Note: the PDK is modified. The flow below ran on IHP SG13G2 with a modified .lib file, in which the cells' delays, pin capacitances and power were randomly rescaled. The results are therefore not those of the original IHP SG13G2. The other PDK files (.lef, .gds, wire RC) are unchanged.

`src/rtl/apb_arb_pkg.sv`:
```
// Shared types and default widths for the APB master arbiter.
//   state_t     : arbiter FSM states (IDLE, SETUP, ACCESS)
//   Def*        : default parameter values used by apb_master_arbiter
package apb_arb_pkg;

   localparam int unsigned DefNumReq  = 2;
   localparam int unsigned DefAddrW   = 32;
   localparam int unsigned DefDataW   = 32;
   localparam int unsigned DefTimeout = 255;

   typedef enum logic [1:0] {
      IDLE,
      SETUP,
      ACCESS
   } state_t;

endpackage

```
`src/rtl/apb_master_arbiter_rr_pick.sv`:
```
// Combinational round-robin selector.
//   req  : request vector, one bit per master
//   last : index of the most recently granted master
//   gnt  : one-hot winner, the first set bit searching upward from last+1 with wrap
//   idx  : encoded index of the winner (0 when none)
//   any  : at least one request is set
module rr_pick #(
   parameter int unsigned NUM_REQ = 2
) (
   input  logic [NUM_REQ-1:0]         req,
   input  logic [$clog2(NUM_REQ)-1:0] last,
   output logic [NUM_REQ-1:0]         gnt,
   output logic [$clog2(NUM_REQ)-1:0] idx,
   output logic                       any
);

   localparam int unsigned IDX_W = $clog2(NUM_REQ);

   int unsigned       cand;
   logic [IDX_W-1:0]  cand_idx;

   always_comb begin
      gnt      = '0;
      idx      = '0;
      any      = 1'b0;
      cand     = 0;
      cand_idx = '0;
      // Offsets 1..NUM_REQ visit every master once, ending on last itself.
      for (int unsigned off = 1; off <= NUM_REQ; off++) begin
         cand = 32'(last) + off;
         if (cand >= NUM_REQ) begin
            cand = cand - NUM_REQ;
         end
         cand_idx = cand[IDX_W-1:0];
         if (!any && req[cand_idx]) begin
            any           = 1'b1;
            gnt[cand_idx] = 1'b1;
            idx           = cand_idx;
         end
      end
   end

endmodule

```
`src/rtl/apb_master_arbiter.sv`:
```
// Round-robin arbiter sharing one APB bus between NUM_REQ masters. It runs the
// SETUP/ACCESS sequence itself, handles PREADY wait states, reports PSLVERR and
// forces an error completion after TIMEOUT stalled ACCESS cycles (0 disables).
//   clk, n_rst         : clock, asynchronous active-low reset
//   req/req_write      : per-master level request and direction (1 = write)
//   req_addr/req_wdata : per-master payload, master i at [i*W +: W]
//   ack/rdata/err      : one-cycle one-hot completion with read data and error
//   grant              : one-hot owner during SETUP and ACCESS
//   PSEL..PWDATA       : APB master outputs (all registered)
//   PRDATA/PREADY/PSLVERR : APB slave responses
module apb_master_arbiter
   import apb_arb_pkg::*;
#(
   parameter int unsigned NUM_REQ = DefNumReq,
   parameter int unsigned ADDR_W  = DefAddrW,
   parameter int unsigned DATA_W  = DefDataW,
   parameter int unsigned TIMEOUT = DefTimeout
) (
   input  logic                       clk,
   input  logic                       n_rst,
   input  logic [NUM_REQ-1:0]         req,
   input  logic [NUM_REQ-1:0]         req_write,
   input  logic [NUM_REQ*ADDR_W-1:0]  req_addr,
   input  logic [NUM_REQ*DATA_W-1:0]  req_wdata,
   output logic [NUM_REQ-1:0]         ack,
   output logic [DATA_W-1:0]          rdata,
   output logic                       err,
   output logic [NUM_REQ-1:0]         grant,
   output logic                       PSEL,
   output logic                       PENABLE,
   output logic                       PWRITE,
   output logic [ADDR_W-1:0]          PADDR,
   output logic [DATA_W-1:0]          PWDATA,
   input  logic [DATA_W-1:0]          PRDATA,
   input  logic                       PREADY,
   input  logic                       PSLVERR
);

   localparam int unsigned      IDX_W    = $clog2(NUM_REQ);
   // Keep the counter at least one bit wide when the timeout is disabled.
   localparam int unsigned      CNT_W    = (TIMEOUT == 0) ? 1 : $clog2(TIMEOUT + 1);
   localparam logic [CNT_W-1:0] TMO_LAST = CNT_W'((TIMEOUT == 0) ? 32'd0 : TIMEOUT - 32'd1);
   localparam logic [IDX_W-1:0] LAST_RST = IDX_W'(NUM_REQ - 1);

   state_t              state_q, state_d;
   logic [IDX_W-1:0]    last_q, last_d;
   logic [CNT_W-1:0]    cnt_q, cnt_d;
   logic [NUM_REQ-1:0]  grant_q, grant_d;
   logic [NUM_REQ-1:0]  ack_q, ack_d;
   logic [DATA_W-1:0]   rdata_q, rdata_d;
   logic                err_q, err_d;
   logic                psel_q, psel_d;
   logic                penable_q, penable_d;
   logic                pwrite_q, pwrite_d;
   logic [ADDR_W-1:0]   paddr_q, paddr_d;
   logic [DATA_W-1:0]   pwdata_q, pwdata_d;

   logic [NUM_REQ-1:0]  eligible;
   logic [NUM_REQ-1:0]  pick_gnt;
   logic [IDX_W-1:0]    pick_idx;
   logic                pick_any;
   logic                timeout_hit;

   // The master being acked this cycle may still hold req; skip it once.
   assign eligible = req & ~ack_q;

   rr_pick #(
      .NUM_REQ (NUM_REQ)
   ) u_rr_pick (
      .req  (eligible),
      .last (last_q),
      .gnt  (pick_gnt),
      .idx  (pick_idx),
      .any  (pick_any)
   );

   assign timeout_hit = (TIMEOUT != 0) && (cnt_q == TMO_LAST);

   always_comb begin
      state_d   = state_q;
      last_d    = last_q;
      cnt_d     = cnt_q;
      grant_d   = grant_q;
      ack_d     = '0;
      rdata_d   = '0;
      err_d     = 1'b0;
      psel_d    = psel_q;
      penable_d = penable_q;
      pwrite_d  = pwrite_q;
      paddr_d   = paddr_q;
      pwdata_d  = pwdata_q;

      unique case (state_q)
         IDLE: begin
            psel_d    = 1'b0;
            penable_d = 1'b0;
            grant_d   = '0;
            if (pick_any) begin
               pwrite_d = req_write[pick_idx];
               paddr_d  = req_addr[32'(pick_idx) * ADDR_W +: ADDR_W];
               pwdata_d = req_wdata[32'(pick_idx) * DATA_W +: DATA_W];
               grant_d  = pick_gnt;
               last_d   = pick_idx;
               psel_d   = 1'b1;
               state_d  = SETUP;
            end
         end
         SETUP: begin
            psel_d    = 1'b1;
            penable_d = 1'b1;
            cnt_d     = '0;
            state_d   = ACCESS;
         end
         ACCESS: begin
            if (PREADY || timeout_hit) begin
               ack_d     = grant_q;
               err_d     = PREADY ? PSLVERR : 1'b1;
               rdata_d   = (PREADY && !pwrite_q) ? PRDATA : '0;
               grant_d   = '0;
               psel_d    = 1'b0;
               penable_d = 1'b0;
               state_d   = IDLE;
            end else begin
               cnt_d = cnt_q + CNT_W'(1);
            end
         end
         default: begin
            state_d   = IDLE;
            psel_d    = 1'b0;
            penable_d = 1'b0;
            grant_d   = '0;
         end
      endcase
   end

   always_ff @(posedge clk or negedge n_rst) begin
      if (!n_rst) begin
         state_q   <= IDLE;
         last_q    <= LAST_RST;
         cnt_q     <= '0;
         grant_q   <= '0;
         ack_q     <= '0;
         rdata_q   <= '0;
         err_q     <= 1'b0;
         psel_q    <= 1'b0;
         penable_q <= 1'b0;
         pwrite_q  <= 1'b0;
         paddr_q   <= '0;
         pwdata_q  <= '0;
      end else begin
         state_q   <= state_d;
         last_q    <= last_d;
         cnt_q     <= cnt_d;
         grant_q   <= grant_d;
         ack_q     <= ack_d;
         rdata_q   <= rdata_d;
         err_q     <= err_d;
         psel_q    <= psel_d;
         penable_q <= penable_d;
         pwrite_q  <= pwrite_d;
         paddr_q   <= paddr_d;
         pwdata_q  <= pwdata_d;
      end
   end

   assign ack     = ack_q;
   assign rdata   = rdata_q;
   assign err     = err_q;
   assign grant   = grant_q;
   assign PSEL    = psel_q;
   assign PENABLE = penable_q;
   assign PWRITE  = pwrite_q;
   assign PADDR   = paddr_q;
   assign PWDATA  = pwdata_q;

endmodule

```
`config.mk`:
```
export PLATFORM = ihp-sg13g2
export DESIGN_NAME = apb_master_arbiter
export DESIGN_NICKNAME = d
export VERILOG_FILES = /design/src/rtl/apb_arb_pkg.sv /design/src/rtl/apb_master_arbiter_rr_pick.sv /design/src/rtl/apb_master_arbiter.sv
export SDC_FILE = /design/constraint.sdc
export NUM_CORES = 1
export LEC_CHECK = 0
export ABC_CLOCK_PERIOD_IN_PS = 2550
export BUFFER_PORTS_ARGS = -buffer_cell sg13g2_buf_2
export CAP_MARGIN = 20
export CELL_PAD_IN_SITES_DETAIL_PLACEMENT = 0
export CELL_PAD_IN_SITES_GLOBAL_PLACEMENT = 1
export CORE_UTILIZATION = 39
export DETAILED_ROUTE_END_ITERATION = 8
export LIB_FILES = /design/modified/sg13g2_stdcell_typ_1p20V_25C.lib
export PLACE_DENSITY_LB_ADDON = 0.08
export SYNTH_ARGS = -nofsm -noshare
export SYNTH_HDL_FRONTEND = slang
export SYNTH_HIERARCHICAL = 1
export SYNTH_SLANG_ARGS = --single-unit
```
`constraint.sdc`:
```
create_clock -name clk -period 2.55 [get_ports clk]
set_input_delay 0.765 -clock clk [delete_from_list [all_inputs] [get_ports clk]]
set_output_delay 0.765 -clock clk [all_outputs]
set_load 0.02 [all_outputs]
```
`ihp-sg13g2_excerpts/config.mk`:
```
# From ihp-sg13g2/config.mk (excerpt)
# A value set with ?= is a default, which the design's own settings replace.
export DONT_USE_CELLS += \
sg13g2_lgcp_1 \
sg13g2_sighold \
sg13g2_slgcp_1 \
sg13g2_dfrbp_2
export IO_PLACER_V ?= Metal2
export IO_PLACER_H ?= Metal3
export MIN_ROUTING_LAYER    ?= Metal2
export MAX_ROUTING_LAYER    ?= Metal5
```
`ihp-sg13g2_excerpts/tech.lef`:
```
# From ihp-sg13g2/lef/sg13g2_tech.lef (excerpt)
LAYER Metal1
  TYPE ROUTING ;
  DIRECTION HORIZONTAL ;
  PITCH 0.42 ;
  WIDTH 0.16 ;
END Metal1
LAYER Metal2
  TYPE ROUTING ;
  DIRECTION VERTICAL ;
  PITCH 0.48 ;
  WIDTH 0.20 ;
END Metal2
LAYER Metal3
  TYPE ROUTING ;
  DIRECTION HORIZONTAL ;
  PITCH 0.42 ;
  WIDTH 0.20 ;
END Metal3
LAYER Metal4
  TYPE ROUTING ;
  DIRECTION VERTICAL ;
  PITCH 0.48 ;
  WIDTH 0.20 ;
END Metal4
LAYER Metal5
  TYPE ROUTING ;
  DIRECTION HORIZONTAL ;
  PITCH 0.42 ;
  WIDTH 0.20 ;
END Metal5
# From ihp-sg13g2/lef/sg13g2_stdcell.lef (excerpt)
SITE CoreSite
  CLASS CORE ;
  SIZE 0.48 BY 3.78 ;
END CoreSite
```
`ihp-sg13g2_excerpts/setRC.tcl`:
```
# From ihp-sg13g2/setRC.tcl (excerpt)
# Resistance in kohm and capacitance in pF, per um of wire. Final timing uses extracted values instead.
set_layer_rc -layer Metal2 -resistance 2.53519E-03 -capacitance 1.69121E-04
set_layer_rc -layer Metal3 -resistance 1.54329E-03 -capacitance 1.82832E-04
set_layer_rc -layer Metal4 -resistance 6.31424E-04 -capacitance 1.66454E-04
set_layer_rc -layer Metal5 -resistance 6.84051E-04 -capacitance 8.57431E-05
set_wire_rc -signal -resistance 2.07259E-03 -capacitance 1.73072E-04
set_wire_rc -clock -resistance 2.48603E-03 -capacitance 1.44812E-04
```
`ihp-sg13g2_excerpts/modified/cells.lib`:
```
/* modified .lib (not the original values) */
/* Excerpt of the modified library that the flow read. Cells: for some kinds of gate, the type with
   the most instances after synthesis of the first run. Some cells of the worst setup path after
   synthesis of the first run are included. Some of that path's arcs have their delay table, with
   only the index points near the path's slews and loads. Further tables are examples, with their
   first few index points only. Everything else is left out. */
/* /design/modified/sg13g2_stdcell_typ_1p20V_25C.lib (modified) */
library (sg13g2_stdcell_typ_1p20V_25C) {
  delay_model : table_lookup;
  capacitive_load_unit (1,pf);
  leakage_power_unit : "1pW";
  time_unit : "1ns";
  voltage_unit : "1V";
  nom_voltage : 1.2;
  power_lut_template (POWER_7x7ds1) {
    variable_1 : input_transition_time;
    variable_2 : total_output_net_capacitance;
  }
  lu_table_template (TIMING_DELAY_7x7ds1) {
    variable_1 : input_net_transition;
    variable_2 : total_output_net_capacitance;
  }
  power_lut_template (passive_POWER_7x1ds1) {
    variable_1 : input_transition_time;
  }
  cell (sg13g2_a21oi_1) {
    area : 9.072;
    cell_leakage_power : 48.0803;
    pin (Y) {
      direction : "output";
      function : "!((A1*A2)+B1)";
      timing () {
        related_pin : "A1";
        timing_sense : negative_unate;
        timing_type : combinational;
        cell_fall (TIMING_DELAY_7x7ds1) {
          index_1 ("0.0186, 0.0966, 0.174");
          index_2 ("0.001, 0.0234");
          values ( \
            "0.0446205, 0.151733", \
            "0.0775548, 0.199204", \
            "0.0981589, 0.240957" \
          );
        }
      }
      internal_power () {
        related_pin : "B1";
        rise_power (POWER_7x7ds1) {
          index_1 ("0.0186, 0.0966, 0.174");
          index_2 ("0.001, 0.0234");
          values ( \
            "0.00231502, 0.00277691", \
            "0.00225366, 0.00252001", \
            "0.00241263, 0.00244099" \
          );
        }
      }
    }
    pin (A1) {
      direction : "input";
      capacitance : 0.00331531;
    }
    pin (A2) {
      direction : "input";
      capacitance : 0.00335444;
    }
    pin (B1) {
      direction : "input";
      capacitance : 0.00316612;
    }
  }
  cell (sg13g2_and2_1) {
    area : 9.072;
    cell_leakage_power : 115.592;
    pin (X) {
      direction : "output";
      function : "(A*B)";
      timing () {
        related_pin : "A";
        timing_sense : positive_unate;
        timing_type : combinational;
        cell_rise (TIMING_DELAY_7x7ds1) {
          index_1 ("0.0186, 0.0966");
          index_2 ("0.001, 0.0234");
          values ( \
            "0.0391155, 0.0796984", \
            "0.0581074, 0.0992645" \
          );
        }
      }
    }
    pin (A) {
      direction : "input";
      capacitance : 0.00239001;
    }
    pin (B) {
      direction : "input";
      capacitance : 0.00238395;
    }
  }
  cell (sg13g2_buf_1) {
    area : 7.2576;
    cell_leakage_power : 58.468;
    pin (X) {
      direction : "output";
      function : "A";
      timing () {
        related_pin : "A";
        timing_sense : positive_unate;
        timing_type : combinational;
        cell_rise (TIMING_DELAY_7x7ds1) {
          index_1 ("0.0186, 0.0966");
          index_2 ("0.001, 0.0234, 0.039");
          values ( \
            "0.0298205, 0.069189, 0.0953346", \
            "0.0497846, 0.0895368, 0.115725" \
          );
        }
      }
    }
    pin (A) {
      direction : "input";
      capacitance : 0.00183335;
    }
  }
  cell (sg13g2_buf_2) {
    area : 9.072;
    pin (X) {
      direction : "output";
      function : "A";
      timing () {
        related_pin : "A";
        timing_sense : positive_unate;
        timing_type : combinational;
        cell_rise (TIMING_DELAY_7x7ds1) {
          index_1 ("0.0186, 0.0966");
          index_2 ("0.001, 0.0468");
          values ( \
            "0.033641, 0.0757212", \
            "0.056105, 0.0988338" \
          );
        }
      }
    }
    pin (A) {
      direction : "input";
      capacitance : 0.0021216;
    }
  }
  cell (sg13g2_dfrbpq_1) {
    area : 48.9888;
    cell_leakage_power : 331.835;
    pin (Q) {
      direction : "output";
      function : "IQ";
      timing () {
        related_pin : "CLK";
        timing_sense : non_unate;
        timing_type : rising_edge;
        cell_rise (TIMING_DELAY_7x7ds1) {
          index_1 ("0.0186, 0.0966, 0.174");
          index_2 ("0.001, 0.0234, 0.039");
          values ( \
            "0.159438, 0.225987, 0.270169", \
            "0.197761, 0.264896, 0.309197", \
            "0.223943, 0.290955, 0.335244" \
          );
        }
      }
    }
    pin (CLK) {
      direction : "input";
      capacitance : 0.00243732;
      internal_power () {
        rise_power (passive_POWER_7x1ds1) {
          index_1 ("0.0186, 0.0966, 0.174");
          values ( \
            "0.0109363, 0.0105539, 0.01058" \
          );
        }
      }
    }
    pin (D) {
      direction : "input";
      capacitance : 0.00124927;
    }
    pin (RESET_B) {
      direction : "input";
      capacitance : 0.00447626;
    }
    ff (IQ,IQN) {
      clear : "RESET_B'";
      clocked_on : "CLK";
      next_state : "D";
    }
  }
  cell (sg13g2_inv_1) {
    area : 5.4432;
    cell_leakage_power : 37.8019;
    pin (Y) {
      direction : "output";
      function : "!(A)";
      timing () {
        related_pin : "A";
        timing_sense : negative_unate;
        timing_type : combinational;
        cell_fall (TIMING_DELAY_7x7ds1) {
          index_1 ("0.0186, 0.0966, 0.174");
          index_2 ("0.001, 0.0234, 0.039");
          values ( \
            "0.0190884, 0.0692623, 0.102344", \
            "0.0380968, 0.113136, 0.149263", \
            "0.0483905, 0.145819, 0.188325" \
          );
        }
      }
    }
    pin (A) {
      direction : "input";
      capacitance : 0.00286745;
    }
  }
  cell (sg13g2_mux2_1) {
    area : 18.144;
    cell_leakage_power : 177.364;
    pin (X) {
      direction : "output";
      function : "(!S*A0)+(S*A1)";
      timing () {
        related_pin : "A0";
        timing_sense : positive_unate;
        timing_type : combinational;
        cell_rise (TIMING_DELAY_7x7ds1) {
          index_1 ("0.0186, 0.0966, 0.174");
          index_2 ("0.001, 0.0234, 0.039");
          values ( \
            "0.0629876, 0.119291, 0.154682", \
            "0.0913016, 0.14787, 0.183338", \
            "0.110569, 0.16785, 0.203431" \
          );
        }
      }
    }
    pin (A0) {
      direction : "input";
      capacitance : 0.00241908;
    }
    pin (A1) {
      direction : "input";
      capacitance : 0.00250961;
    }
    pin (S) {
      direction : "input";
      capacitance : 0.00439377;
    }
  }
  cell (sg13g2_nand2b_1) {
    area : 9.072;
    cell_leakage_power : 54.0196;
    pin (Y) {
      direction : "output";
      function : "!(!A_N*B)";
      timing () {
        related_pin : "A_N";
        timing_sense : positive_unate;
        timing_type : combinational;
        cell_rise (TIMING_DELAY_7x7ds1) {
          index_1 ("0.0186, 0.0966, 0.174");
          index_2 ("0.001, 0.0234");
          values ( \
            "0.0375047, 0.0846454", \
            "0.0615176, 0.109069", \
            "0.076662, 0.124649" \
          );
        }
      }
    }
    pin (A_N) {
      direction : "input";
      capacitance : 0.00186101;
    }
    pin (B) {
      direction : "input";
      capacitance : 0.00251106;
    }
  }
  cell (sg13g2_nor2_1) {
    area : 7.2576;
    cell_leakage_power : 62.1926;
    pin (Y) {
      direction : "output";
      function : "!(A+B)";
      internal_power () {
        related_pin : "B";
        rise_power (POWER_7x7ds1) {
          index_1 ("0.0186, 0.0966");
          index_2 ("0.001, 0.0234, 0.039");
          values ( \
            "0.00163174, 0.00193694, 0.00193878", \
            "0.00157081, 0.00175191, 0.00177786" \
          );
        }
      }
    }
    pin (A) {
      direction : "input";
      capacitance : 0.003588;
    }
    pin (B) {
      direction : "input";
      capacitance : 0.00344449;
    }
  }
  cell (sg13g2_nor2b_1) {
    area : 9.072;
    pin (Y) {
      direction : "output";
      function : "!(A+!B_N)";
      timing () {
        related_pin : "B_N";
        timing_sense : positive_unate;
        timing_type : combinational;
        cell_rise (TIMING_DELAY_7x7ds1) {
          index_1 ("0.0186, 0.0966");
          index_2 ("0.001, 0.0234");
          values ( \
            "0.0632637, 0.178815", \
            "0.0927775, 0.208547" \
          );
        }
      }
    }
    pin (A) {
      direction : "input";
      capacitance : 0.00344971;
    }
    pin (B_N) {
      direction : "input";
      capacitance : 0.0026738;
    }
  }
  cell (sg13g2_o21ai_1) {
    area : 9.072;
    cell_leakage_power : 69.652;
    pin (Y) {
      direction : "output";
      function : "!((A1+A2)*B1)";
      timing () {
        related_pin : "A1";
        timing_sense : negative_unate;
        timing_type : combinational;
        cell_rise (TIMING_DELAY_7x7ds1) {
          index_1 ("0.0186, 0.0966");
          index_2 ("0.001, 0.0234");
          values ( \
            "0.0641678, 0.214682", \
            "0.0915344, 0.245791" \
          );
        }
      }
    }
    pin (A1) {
      direction : "input";
      capacitance : 0.00354013;
    }
    pin (A2) {
      direction : "input";
      capacitance : 0.00350763;
    }
    pin (B1) {
      direction : "input";
      capacitance : 0.00337011;
    }
  }
  cell (sg13g2_or2_1) {
    area : 9.072;
    cell_leakage_power : 72.3838;
    pin (X) {
      direction : "output";
      function : "(A+B)";
      timing () {
        related_pin : "B";
        timing_sense : positive_unate;
        timing_type : combinational;
        cell_rise (TIMING_DELAY_7x7ds1) {
          index_1 ("0.0966, 0.174");
          index_2 ("0.001, 0.0234, 0.039");
          values ( \
            "0.0803191, 0.141999, 0.182428", \
            "0.100247, 0.162711, 0.202989" \
          );
        }
      }
    }
    pin (A) {
      direction : "input";
      capacitance : 0.00190094;
    }
    pin (B) {
      direction : "input";
      capacitance : 0.00176878;
    }
  }
  cell (sg13g2_xnor2_1) {
    area : 14.5152;
    cell_leakage_power : 93.4882;
    pin (Y) {
      direction : "output";
      function : "!(A^B)";
      timing () {
        related_pin : "A";
        timing_sense : non_unate;
        timing_type : combinational;
        cell_rise (TIMING_DELAY_7x7ds1) {
          index_1 ("0.0186, 0.0966, 0.174");
          index_2 ("0.001, 0.0234");
          values ( \
            "0.0435169, 0.149132", \
            "0.0655502, 0.174866", \
            "0.0792378, 0.197094" \
          );
        }
      }
    }
    pin (A) {
      direction : "input";
      capacitance : 0.00640884;
    }
    pin (B) {
      direction : "input";
      capacitance : 0.00580067;
    }
  }
}
```
Results with the modified .lib:
Yosys cells after proc, flatten, opt, wreduce, memory -nomap -nowiden
Index checks and enable logic that the tools add are counted.
{"block": "word_totals", "input_bits": 168, "reg_bits": 115, "rom_bits": 0, "word_cells": 86, "n_memories": 0, "mem_bits_rw": 0, "latchBits": 0, "output_inout_bits": 104}
{"block": "classes", "div": 0, "shifts": 2, "n_mul": 0, "n_reduce_logical": 13, "n_mux": 37, "addsub": 5, "n_eq_ne": 6, "n_bitwise": 4, "magnitude_cmp": 7}
{"cell": "$shiftx A64 B7 Y32", "count": 2}
{"cell": "$mux W32", "count": 3}
{"cell": "$mux W1", "count": 19}
{"cell": "$pmux W8 S2", "count": 1}
{"cell": "$mux W2", "count": 7}
{"cell": "$pmux W2 S3", "count": 2}
{"cell": "$add A8 B1 Y8 const B", "count": 1}
{"cell": "$eq A8 B8 Y1 const B", "count": 1}
{"cell": "$mux W8", "count": 1}
{"cell": "$reduce_and A2 Y1", "count": 4}
{"cell": "$lt A1 B2 Y1 const B", "count": 3}
{"cell": "$ne A2 B2 Y1 const B", "count": 3}
{"cell": "$logic_and A1 B1 Y1", "count": 4}
{"cell": "$add A1 B2 Y3 const B", "count": 1}
{"cell": "$ge A3 B2 Y1 const B", "count": 1}
{"cell": "$pmux W1 S3", "count": 1}
{"cell": "$add A1 B1 Y2 const B", "count": 1}
{"cell": "$and A2 B2 Y2", "count": 1}
{"cell": "$demux W1 S1", "count": 2}
{"cell": "$eq A2 B1 Y1 const B", "count": 1}
{"cell": "$eq A2 B2 Y1 const B", "count": 1}
{"cell": "$ge A1 B1 Y1 const B", "count": 2}
{"cell": "$ge A2 B2 Y1 const B", "count": 1}
{"cell": "$logic_not A1 Y1", "count": 2}
{"cell": "other kinds (8)", "count": 9}

Longest topological paths before layout
Gate-level depths: netlist of the first run.
{"block": "depth", "depth_word": 12, "mapped_depth": 9, "mapped_depth_nobuf": 6}

Cells and area by module
The synthesis of the first run kept the hierarchy.
{"mod": "apb_master_arbiter", "seq_area_each_um2": 5633.7, "instances": 1, "area_per_inst_um2": 9048.3, "cells_per_inst": 506}
{"mod": "rr_pick", "seq_area_each_um2": 0.0, "instances": 1, "area_per_inst_um2": 54.4, "cells_per_inst": 6}

Least setup slack after synthesis of the first run
Ideal clock, no wire load.
{"block": "synth_path", "path_kind": "input-to-reg", "start": "input req[0]", "end": "register paddr_q[12], in the netlist PADDR[12]", "path_slack_ps": 1056, "cell_stages": 8, "setup_time_ps": 130, "required_time_ps": 2420, "arrival_time_ps": 1364, "n_path_buf": 3, "path_cell_list": "nor2b_1 or2_1 inv_1 nor3_1 buf_1 buf_2 buf_1 a21oi_1"}
{"block": "synth_via", "elab_chain_cells": 8, "word_cells_on_any_way": 13, "classes_between": "shift: 1; mux: 8; bitwise: 1; reduce/logical: 3"}
{"item": "from (decl)", "line": "apb_master_arbiter.sv:21", "rtl": "input logic [NUM_REQ-1:0] req,"}
{"item": "$and A2 B2 Y2 *", "line": "apb_master_arbiter.sv:65", "rtl": "assign eligible = req & ~ack_q;"}
{"item": "$mux W1 (implied by the code) (2 in a row)", "line": "apb_master_arbiter_rr_pick.sv:35", "rtl": "if (!any && req[cand_idx]) begin"}
{"item": "$mux W1", "line": "apb_master_arbiter_rr_pick.sv:35"}
{"item": "$logic_not A1 Y1", "line": "apb_master_arbiter_rr_pick.sv:35"}
{"item": "$logic_and A1 B1 Y1", "line": "apb_master_arbiter_rr_pick.sv:35"}
{"item": "$mux W1 *", "line": "apb_master_arbiter_rr_pick.sv:35"}
{"item": "named net pick_any", "line": "apb_master_arbiter.sv:61", "rtl": "logic pick_any;"}
{"item": "$reduce_and A2 Y1 (no line) *"}
{"item": "to (signal assigned)", "line": "apb_master_arbiter.sv:161", "rtl": "paddr_q <= paddr_d;"}
{"item": "to (decl)", "line": "apb_master_arbiter.sv:55", "rtl": "logic [ADDR_W-1:0] paddr_q, paddr_d;"}
The timed path passes the listed nets; every way through them passes the cells marked *. The select of a mux whose other input is x is not followed.
A chain may end at the register's enable or synchronous reset.

Worst setup path after layout of the first run
{"block": "layout_path", "start": "input req[0]", "end": "register pwdata_q[16], in the netlist PWDATA[16]"}
{"block": "layout_via", "elab_chain_cells": 8, "word_cells_on_any_way": 13, "classes_between": "shift: 1; mux: 8; bitwise: 1; reduce/logical: 3"}
{"item": "$and A2 B2 Y2 *", "line": "apb_master_arbiter.sv:65"}
{"item": "named net eligible[0]", "line": "apb_master_arbiter.sv:58", "rtl": "logic [NUM_REQ-1:0] eligible;"}
{"item": "$mux W1 (implied by the code) (2 in a row)", "line": "apb_master_arbiter_rr_pick.sv:35"}
{"item": "$mux W1", "line": "apb_master_arbiter_rr_pick.sv:35"}
{"item": "$logic_not A1 Y1", "line": "apb_master_arbiter_rr_pick.sv:35"}
{"item": "$logic_and A1 B1 Y1", "line": "apb_master_arbiter_rr_pick.sv:35"}
{"item": "$mux W1 *", "line": "apb_master_arbiter_rr_pick.sv:35"}
{"item": "named net pick_any", "line": "apb_master_arbiter.sv:61"}
{"item": "$reduce_and A2 Y1 (no line) *"}
{"item": "to (signal assigned)", "line": "apb_master_arbiter.sv:162", "rtl": "pwdata_q <= pwdata_d;"}
{"item": "to (decl)", "line": "apb_master_arbiter.sv:56", "rtl": "logic [DATA_W-1:0] pwdata_q, pwdata_d;"}
Marked as above.

Use of the excerpt's cells after synthesis of the first run
{"cell": "a21oi_1", "count": 133, "total_area_um2": 1206.6}
{"cell": "dfrbpq_1", "count": 115, "total_area_um2": 5633.7}
{"cell": "nor2_1", "count": 73, "total_area_um2": 529.8}
{"cell": "nor2b_1", "count": 72, "total_area_um2": 653.2}
{"cell": "and2_1", "count": 37, "total_area_um2": 335.7}
{"cell": "buf_1", "count": 29, "total_area_um2": 210.5}
{"cell": "inv_1", "count": 7, "total_area_um2": 38.1}
{"cell": "buf_2", "count": 6, "total_area_um2": 54.4}
{"cell": "nand2b_1", "count": 5, "total_area_um2": 45.4}
{"cell": "o21ai_1", "count": 5, "total_area_um2": 45.4}
{"cell": "mux2_1", "count": 2, "total_area_um2": 36.3}
{"cell": "xnor2_1", "count": 1, "total_area_um2": 14.5}
{"cell": "or2_1", "count": 1, "total_area_um2": 9.1}
{"cell": "types not in the excerpt (12)", "count": 26, "total_area_um2": 290.2}
{"cell": "total", "count": 512, "total_area_um2": 9102.8}

Worst setup path after synthesis of the first run, arc by arc
Ideal clock, no wire load.
{"block": "synth_launch", "path_kind": "input-to-reg", "input_arrival_ns": 0.7650}
{"cell": "nor2b_1", "pins": "B_N->Y", "edges": "rise->rise", "in_slew_ns": 0.0000, "fanout": 3, "load_cap_pF": 0.0110, "arc_delay_ns": 0.1077}
{"cell": "or2_1", "pins": "B->X", "edges": "rise->rise", "in_slew_ns": 0.1021, "fanout": 2, "load_cap_pF": 0.0056, "arc_delay_ns": 0.0945}
{"cell": "inv_1", "pins": "A->Y", "edges": "rise->fall", "in_slew_ns": 0.0335, "fanout": 1, "load_cap_pF": 0.0036, "arc_delay_ns": 0.0291}
{"cell": "nor3_1", "pins": "A->Y", "edges": "fall->rise", "in_slew_ns": 0.0198, "fanout": 1, "load_cap_pF": 0.0019, "arc_delay_ns": 0.0746}
{"cell": "buf_1", "pins": "A->X", "edges": "rise->rise", "in_slew_ns": 0.0577, "fanout": 8, "load_cap_pF": 0.0152, "arc_delay_ns": 0.0648}
{"cell": "buf_2", "pins": "A->X", "edges": "rise->rise", "in_slew_ns": 0.0430, "fanout": 10, "load_cap_pF": 0.0265, "arc_delay_ns": 0.0642}
{"cell": "buf_1", "pins": "A->X", "edges": "rise->rise", "in_slew_ns": 0.0390, "fanout": 10, "load_cap_pF": 0.0328, "arc_delay_ns": 0.0904}
{"cell": "a21oi_1", "pins": "A1->Y", "edges": "rise->fall", "in_slew_ns": 0.0851, "fanout": 1, "load_cap_pF": 0.0013, "arc_delay_ns": 0.0741}
{"block": "synth_path_end", "arrival_time_ns": 1.3644, "required_time_ns": 2.4203, "path_slack_ns": 1.0560}

Results with the modified .lib:
==> impl_metrics.prom, run 1 <==
# TYPE chip_impl_metric gauge
chip_impl_info{name="outcome",value="complete, but fails checks"} 1
chip_impl_info{name="failed_checks",value="fanout limit"} 1
chip_impl_metric{name="rows",unit=""} 40
chip_impl_metric{name="reg2reg_depth",unit=""} 9
chip_impl_metric{name="setup_viol_count_final",unit=""} 0
chip_impl_info{name="synthMostInstantiatedCell",value="sg13g2_a21oi_1"} 1
chip_impl_metric{name="dpl.hpwl",unit="um"} 19200
chip_impl_metric{name="die_height",unit="um"} 188
chip_impl_metric{name="fraction_of_the_yosys_area_taken_by_sequential_cells",unit=""} 0.619
chip_impl_metric{name="cp.required",unit="ps"} 2590
chip_impl_metric{name="first_iter_violations",unit=""} 202
chip_impl_metric{name="detailedRoute.firstPassIterationCount",unit=""} 4
chip_impl_metric{name="first_pass_grt_wire_length",unit="um"} 35100
chip_impl_metric{name="area_of_the_die",unit="mm2"} 0.0353
chip_impl_metric{name="min_period_over_period",unit=""} 0.662
chip_impl_metric{name="grt_pass1_vias",unit=""} 4912
chip_impl_info{name="min_path_type",value="reg2reg"} 1
chip_impl_metric{name="layout_min_cycle_time",unit="ps"} 1690
chip_impl_metric{name="clock_latency",unit="ps"} 190
chip_impl_metric{name="timing.final.max_slew_violations",unit=""} 0
chip_impl_metric{name="yosys_warnings",unit=""} 4
chip_impl_metric{name="final.setup_skew",unit="ps"} 2.98
chip_impl_metric{name="yosys.area.top_type_share",unit=""} 0.619
chip_impl_metric{name="io_pins",unit=""} 272
chip_impl_metric{name="place.gp.congestion",unit=""} 0.597
chip_impl_metric{name="via_per_inst",unit=""} 5.19
chip_impl_metric{name="synth_area_per_cell",unit="um2"} 17.8
chip_impl_metric{name="wl",unit="um"} 23600
chip_impl_metric{name="post_synthesis_cells",unit=""} 512
chip_impl_info{name="worst_setup_path_start_kind",value="primary input"} 1
chip_impl_info{name="timing_worst_setup_path_type",value="in2reg"} 1
chip_impl_metric{name="yosysUniqueCellTypes",unit=""} 25
chip_impl_metric{name="p_leak",unit="nW"} 367
chip_impl_metric{name="final.fill_count",unit=""} 1267
chip_impl_metric{name="die_outline_width",unit="um"} 188
chip_impl_metric{name="pins_over_their_fanout_limit",unit=""} 1
chip_impl_metric{name="cts-hold-fix-buffers",unit=""} 0
chip_impl_metric{name="cts_inserted_buffers",unit=""} 49
chip_impl_metric{name="critical_path.max_fanout",unit=""} 8
chip_impl_metric{name="final.hold.worst_slack",unit="ps"} 272
chip_impl_metric{name="grtUsageTotal",unit=""} 0.0890
chip_impl_metric{name="drt.antenna.violating_nets",unit=""} 0
chip_impl_metric{name="avgRoutedWirePerCell",unit="um"} 26.8
chip_impl_info{name="grt_setup_unrepaired",value="false"} 1
chip_impl_metric{name="max-clock-path-buffers",unit=""} 3
chip_impl_metric{name="clkSlewWorstSetupHoldPaths",unit="ps"} 10
chip_impl_info{name="critical_path.reg2reg.startpoint",value="ack[0]"} 1
chip_impl_metric{name="post_cts_resize_count",unit=""} 0
chip_impl_info{name="critical_path.startpoint",value="req[0]"} 1
chip_impl_metric{name="timing.fmax",unit="MHz"} 593
chip_impl_metric{name="initial_antenna_violation_count",unit=""} 0
chip_impl_metric{name="grt_overflow_total",unit=""} 0
chip_impl_metric{name="grt_max_degree",unit=""} 17
chip_impl_info{name="cts.root.buffer_cell",value="sg13g2_buf_8"} 1
chip_impl_metric{name="initial_core_util",unit=""} 0.396
chip_impl_metric{name="report.power.total",unit="mW"} 7.72
chip_impl_metric{name="ir_worst_vdd",unit="mV"} 6.72
chip_impl_metric{name="final_nets",unit=""} 1035
chip_impl_info{name="clock_tree_from_tritoncts",value="built"} 1
chip_impl_metric{name="synthesis.area",unit="mm2"} 0.00910
chip_impl_metric{name="final_design_area_no_fill",unit="mm2"} 0.0134
chip_impl_metric{name="design.core.area",unit="mm2"} 0.0230
chip_impl_metric{name="crit_arrival",unit="ps"} 1730
chip_impl_info{name="leading_post_synthesis_cells_by_cell_area",value="sg13g2_dfrbpq_1 62%, sg13g2_a21oi_1 13%, sg13g2_nor2b_1 7.2%"} 1
chip_impl_metric{name="least_margin_pin_slew",unit="ps"} 279
chip_impl_info{name="yosys.area.top_type",value="sg13g2_dfrbpq_1"} 1
chip_impl_metric{name="cts_setup_buffers",unit=""} 0
chip_impl_metric{name="total_cell_area_at_the_placement_stage",unit="mm2"} 0.0118
chip_impl_metric{name="htree_levels",unit=""} 5
chip_impl_metric{name="tapcell.inserted",unit=""} 0
chip_impl_metric{name="tns_setup",unit="ps"} 0
chip_impl_metric{name="synth_seq_cells",unit=""} 115
chip_impl_metric{name="drc",unit=""} 0
chip_impl_metric{name="n_antenna_cell",unit=""} 0
chip_impl_info{name="cp-end-kind",value="register"} 1
chip_impl_metric{name="area_growth",unit="%"} 46.7
chip_impl_metric{name="dr_total_vias",unit=""} 4560
chip_impl_metric{name="ff2ff_setup_slack",unit="ps"} 1330
chip_impl_metric{name="hold_viol",unit=""} 0
chip_impl_info{name="r2r_end",value="PWDATA[16]"} 1
chip_impl_metric{name="post_synth_net_total",unit=""} 680
chip_impl_info{name="worstSetupEndpoint",value="PWDATA[16]"} 1
chip_impl_metric{name="port_buffers",unit=""} 271
chip_impl_metric{name="maxCapViolations",unit=""} 0
chip_impl_metric{name="cts.sinks",unit=""} 115
chip_impl_metric{name="slew_headroom",unit=""} 0.889
chip_impl_info{name="post_synth_most_frequent_cells",value="133 x sg13g2_a21oi_1, 115 x sg13g2_dfrbpq_1, 73 x sg13g2_nor2_1, 72 x sg13g2_nor2b_1, 37 x sg13g2_and2_1"} 1
chip_impl_metric{name="pwr_density_cell",unit="mW/mm2"} 579
chip_impl_info{name="postSynth.topFlopCell",value="sg13g2_dfrbpq_1"} 1
chip_impl_metric{name="drive_above_1_share",unit=""} 0.369
power by group:
part,switching (mW),internal (mW)
logic,1.12,0.665
clock network,0.632,1.82
registers,0.220,3.26
sequential cells by signal (all words and copies together) (netlist names):
signal   cells
rdata       32
state_q      2
cnt_q        8
PSEL         1
grant        2
PWDATA      32
PWRITE       1
PADDR       32
PENABLE      1
ack          2
last_q       1
err          1
layout make-up:
class                   instances  area, um2  share of cell area
clock buffers                  49       1500               0.113
clock inverters                13       70.8             0.00530
inverters                       7       38.1             0.00285
multi-input cells             354       3140               0.235
flip-flops and latches        115       5630               0.422
repair buffers                340       2960               0.222
layer usage:
metal | share of wire | vias up | global-route usage | wire [um]
Metal1 | - | 2516 | - | -
Metal2 | 0.53 | 1991 | 0.216 | 12600
Metal3 | 0.45 | 51 | 0.147 | 10700
Metal4 | 0.011 | 2 | 0 | 262
Metal5 | 0.000085 | - | 0 | 2
critical path: stages:
cell and delay [ps]:
sg13g2_buf_2 30, sg13g2_nor2b_1 130, sg13g2_or2_1 100, sg13g2_inv_1 30, sg13g2_nor3_1 200, sg13g2_buf_1 120
sg13g2_buf_1 100, sg13g2_buf_1 110, sg13g2_nor2_1 40, sg13g2_a21oi_1 90
cells in the final DEF (no fill, tap or decap), types with 2 or more instances in the layout:
cell               n
sg13g2_a21o_1      3
sg13g2_a21oi_1   133
sg13g2_a22oi_1     2
sg13g2_and2_1     37
sg13g2_buf_1      68
sg13g2_buf_16     16
sg13g2_buf_2     272
sg13g2_buf_8      33
sg13g2_dfrbpq_1  115
sg13g2_inv_1      20
sg13g2_mux2_1      2
sg13g2_nand2_1     4
sg13g2_nand2b_1    5
sg13g2_nand3_1     5
sg13g2_nand4_1     4
sg13g2_nor2_1     73
sg13g2_nor2b_1    72
sg13g2_nor3_1      2
sg13g2_o21ai_1     5
through the flow:
step | instances | util | worst slack (ps)
2_1_floorplan | 512 | - | 1060
3_3_place_gp | 816 | 0.512 | 732
3_5_place_dp | 816 | 0.512 | 659
4_1_cts | 878 | 0.580 | 862
5_1_grt | 878 | 0.580 | 750
6_report | 878 | 0.580 | 863
worst min-delay path by stage:
stage                   from  endpoint  slack (ps)  cells after the start
floorplan           cnt_q[4]  cnt_q[4]         260                      2
global placement    grant[0]    ack[0]         270                      1
detailed placement  grant[0]    ack[0]         270                      1
CTS                 grant[0]    ack[0]         280                      1
global route        grant[0]    ack[0]         290                      1
finish              grant[0]    ack[0]         270                      1
cells by family (layout without fill, tap and decap cells):
logic type / after synthesis / count (layout) / share of synthesized area
xor+xnor: 2 / 2 / 0.00319
mux: 2 / 2 / 0.00399
buf+inv: 43 / 409 / 0.0359
compound gates: 144 / 144 / 0.146
simple gates: 206 / 206 / 0.192
flops: 115 / 115 / 0.619
Power figures use the tool's default switching activity.
==> run 2: changes to the inputs <==
--- a/config.mk
+++ b/config.mk
@@ -5,12 +5,12 @@
 export SDC_FILE = /design/constraint.sdc
 export NUM_CORES = 1
 export LEC_CHECK = 0
-export ABC_CLOCK_PERIOD_IN_PS = 2550
+export ABC_CLOCK_PERIOD_IN_PS = 1600
 export BUFFER_PORTS_ARGS = -buffer_cell sg13g2_buf_2
 export CAP_MARGIN = 20
 export CELL_PAD_IN_SITES_DETAIL_PLACEMENT = 0
 export CELL_PAD_IN_SITES_GLOBAL_PLACEMENT = 1
-export CORE_UTILIZATION = 39
+export CORE_UTILIZATION = 36
 export DETAILED_ROUTE_END_ITERATION = 8
 export LIB_FILES = /design/modified/sg13g2_stdcell_typ_1p20V_25C.lib
 export PLACE_DENSITY_LB_ADDON = 0.08
==> constraint.sdc (replaced) <==
create_clock -name clk -period 1.6 [get_ports clk]
set_input_delay 0.48 -clock clk [delete_from_list [all_inputs] [get_ports clk]]
set_output_delay 0.48 -clock clk [all_outputs]
set_load 0.02 [all_outputs]
Results with the modified .lib:
==> run 2 against run 1 <==
  * The flow still finishes with violations (fanout limit)
  * Cell area increased by 0.52%
  * Combinational power rose by 62%
  * First-iteration DRC count decreased by 15%
  * Total power up 60%
  * Cell count grew 0.91%
  * Register-to-register slack got worse by 870 ps
  * Clock power increased by 60%
==> impl_metrics.prom, run 2 (synthesis results as in run 1) <==
# TYPE chip_impl_metric gauge
chip_impl_metric{name="area_growth",unit="%"} 47.4
chip_impl_metric{name="combPwrFrac",unit=""} 0.234
chip_impl_metric{name="wl",unit="um"} 23600
chip_impl_info{name="layout.cells.most_common_list",value="278 x sg13g2_buf_2, 133 x sg13g2_a21oi_1, 115 x sg13g2_dfrbpq_1"} 1
chip_impl_metric{name="power_switching",unit="mW"} 3.17
chip_impl_metric{name="tapcell.inserted",unit=""} 0
chip_impl_info{name="cp-end-kind",value="register"} 1
chip_impl_metric{name="final_util",unit=""} 0.547
chip_impl_metric{name="first_pass_grt_wire_length",unit="um"} 34500
chip_impl_metric{name="maxCapViolations",unit=""} 0
chip_impl_info{name="outcome",value="complete, but fails checks"} 1
chip_impl_info{name="grt_busiest_layer",value="Metal2"} 1
chip_impl_metric{name="dpl.hpwl",unit="um"} 19400
chip_impl_info{name="critical_path.cell_chain",value="buf_2 -> nor2b_1 -> inv_1 -> a21oi_2 -> buf_1 -> buf_1 -> buf_1 -> nor2b_1 -> a21oi_1 -> a21oi_1"} 1
chip_impl_metric{name="clkSlewWorstSetupHoldPaths",unit="ps"} 10
chip_impl_metric{name="drive_above_1_share",unit=""} 0.372
chip_impl_metric{name="cts_inserted_buffers",unit=""} 49
chip_impl_metric{name="final_cells",unit=""} 886
chip_impl_metric{name="timing.fmax",unit="MHz"} 760
chip_impl_info{name="path_common_cell",value="sg13g2_buf_1"} 1
chip_impl_metric{name="initial_core_util",unit=""} 0.371
chip_impl_metric{name="pwr_density_cell",unit="mW/mm2"} 921
chip_impl_info{name="failed_checks",value="fanout limit"} 1
chip_impl_info{name="grt_setup_unrepaired",value="false"} 1
chip_impl_metric{name="io_pins",unit=""} 272
chip_impl_metric{name="hold_viol",unit=""} 0
chip_impl_metric{name="via_per_inst",unit=""} 5.13
chip_impl_metric{name="first_iter_violations",unit=""} 172
chip_impl_info{name="min_path_type",value="reg2reg"} 1
chip_impl_metric{name="area_of_the_die",unit="mm2"} 0.0376
chip_impl_metric{name="htree_levels",unit=""} 5
chip_impl_metric{name="place.detailed.instances",unit=""} 824
chip_impl_metric{name="design.core.area",unit="mm2"} 0.0245
chip_impl_metric{name="grt_max_degree",unit=""} 17
chip_impl_metric{name="reg2reg_depth",unit=""} 9
chip_impl_metric{name="min_period_over_period",unit=""} 0.822
chip_impl_metric{name="tns_setup",unit="ps"} 0
chip_impl_metric{name="layout_min_cycle_time",unit="ps"} 1320
chip_impl_metric{name="max-clock-path-buffers",unit=""} 3
chip_impl_metric{name="die_outline_width",unit="um"} 194
chip_impl_metric{name="grt_pass1_vias",unit=""} 4955
chip_impl_info{name="cts.root.buffer_cell",value="sg13g2_buf_8"} 1
chip_impl_info{name="cpMaxStageDelayCell",value="sg13g2_a21oi_2"} 1
chip_impl_metric{name="pins_over_their_fanout_limit",unit=""} 1
chip_impl_metric{name="die_height",unit="um"} 194
chip_impl_metric{name="power_frac_seq",unit=""} 0.448
chip_impl_metric{name="detailedRoute.firstPassIterationCount",unit=""} 4
chip_impl_metric{name="cts.sinks",unit=""} 115
chip_impl_metric{name="avgRoutedWirePerCell",unit="um"} 26.6
chip_impl_metric{name="critical_path.max_fanout",unit=""} 8
chip_impl_metric{name="cp.required",unit="ps"} 1660
chip_impl_metric{name="least_margin_pin_slew",unit="ps"} 276
chip_impl_metric{name="dp_slack",unit="ps"} 78.8
chip_impl_metric{name="dr_total_vias",unit=""} 4544
chip_impl_metric{name="setup_viol_count_final",unit=""} 0
chip_impl_metric{name="grtUsageTotal",unit=""} 0.0830
chip_impl_metric{name="global_route.usage.metal4",unit=""} 0
chip_impl_metric{name="n_antenna_cell",unit=""} 0
chip_impl_metric{name="cts_setup_buffers",unit=""} 0
chip_impl_metric{name="slew_headroom",unit=""} 0.890
chip_impl_metric{name="drt.antenna.violating_nets",unit=""} 0
chip_impl_info{name="clock_tree_from_tritoncts",value="built"} 1
chip_impl_metric{name="switching_share",unit=""} 0.256
chip_impl_metric{name="clock_latency",unit="ps"} 190
chip_impl_metric{name="port_buffers",unit=""} 271
chip_impl_metric{name="rows",unit=""} 41
chip_impl_info{name="worst_setup_path_start_kind",value="primary input"} 1
chip_impl_metric{name="use_metal3",unit=""} 0.141
chip_impl_metric{name="p_leak",unit="nW"} 416
chip_impl_metric{name="crit_arrival",unit="ps"} 1370
chip_impl_metric{name="final_nets",unit=""} 1043
chip_impl_info{name="commonest_non_fill_non_tap_cell_in_the_layout",value="sg13g2_buf_2"} 1
chip_impl_metric{name="gr-usage-metal2",unit=""} 0.196
chip_impl_metric{name="drc",unit=""} 0
chip_impl_metric{name="cts-hold-fix-buffers",unit=""} 0
chip_impl_metric{name="place.gp.congestion",unit=""} 0.605
chip_impl_metric{name="timing.final.max_slew_violations",unit=""} 0
chip_impl_metric{name="timing.hold.worst_path_depth",unit=""} 1
chip_impl_metric{name="cell_internal_pwr",unit="mW"} 9.19
chip_impl_metric{name="grt_overflow_total",unit=""} 0
chip_impl_metric{name="clock_power_share",unit=""} 0.317
chip_impl_metric{name="post_cts_resize_count",unit=""} 0
chip_impl_metric{name="final.setup_skew",unit="ps"} 5.51
chip_impl_metric{name="slowest_delay",unit="ps"} 150
chip_impl_info{name="timing_worst_setup_path_type",value="in2reg"} 1
chip_impl_metric{name="worst_slack",unit="ps"} 285
chip_impl_metric{name="initial_antenna_violation_count",unit=""} 0
chip_impl_metric{name="ir_worst_vdd",unit="mV"} 17.4
-- run 2: worst paths after layout --
kind / start / slack, ps / end
hold / removal: grant[0] / 280 / ack[0]
setup reg to reg: ack[1] / 460 / PWDATA[22]
hold reg to reg: grant[0] / 280 / ack[0]
max in group asynchronous: n_rst / 790 / PWDATA[24]
setup / recovery: req[1] / 280 / PWDATA[22]
min in group asynchronous: n_rst / 560 / state_q[1]
-- run 2: critical path: cells and delay by family --
kind                   cells  cell delay [ps]
AO/OA/AOI/OAI              3              310
buffers and inverters      5              380
AND/OR/NAND/NOR            2              190
-- run 2: final cells by class --
| type | instances | area (um2) |
|---|---|---|
| repair buffers | 348 | 3030 |
| clock buffers | 49 | 1500 |
| inverters | 7 | 38.1 |
| clock inverters | 13 | 70.8 |
| fillers | 1376 | 11100 |
| multi-input cells | 354 | 3140 |
| flip-flops and latches | 115 | 5630 |
-- run 2: stage by stage --
step / total power [mW] / area, um2 / hold slack (ps)
after CTS: 12.5 / 13400 / 278
after floorplan: 7.14 / 9100 / 264
after detailed placement: 8.50 / 11800 / 268
after global placement: 8.45 / 11800 / 267
after global routing: 13.0 / 13400 / 284
final: 12.4 / 13400 / 276
-- run 2: routing by layer --
| layer | part of all wire | up-vias | wire length (um) |
|---|---|---|---|
| Metal5 | 0 | - | 0 |
| Metal4 | 0.0037 | 0 | 86 |
| Metal3 | 0.46 | 26 | 10900 |
| Metal2 | 0.53 | 1982 | 12500 |
| Metal1 | - | 2536 | - |
-- run 2: power by group through the flow --
stage                     sequential [mW]  combinational, mW  clock [mW]
after floorplan                      6.01               1.13           0
after global placement               5.53               2.92           0
after detailed placement             5.56               2.94           0
after CTS                            5.55               2.95        3.97
after global routing                 5.62               3.22        4.12
final                                5.54               2.90        3.92
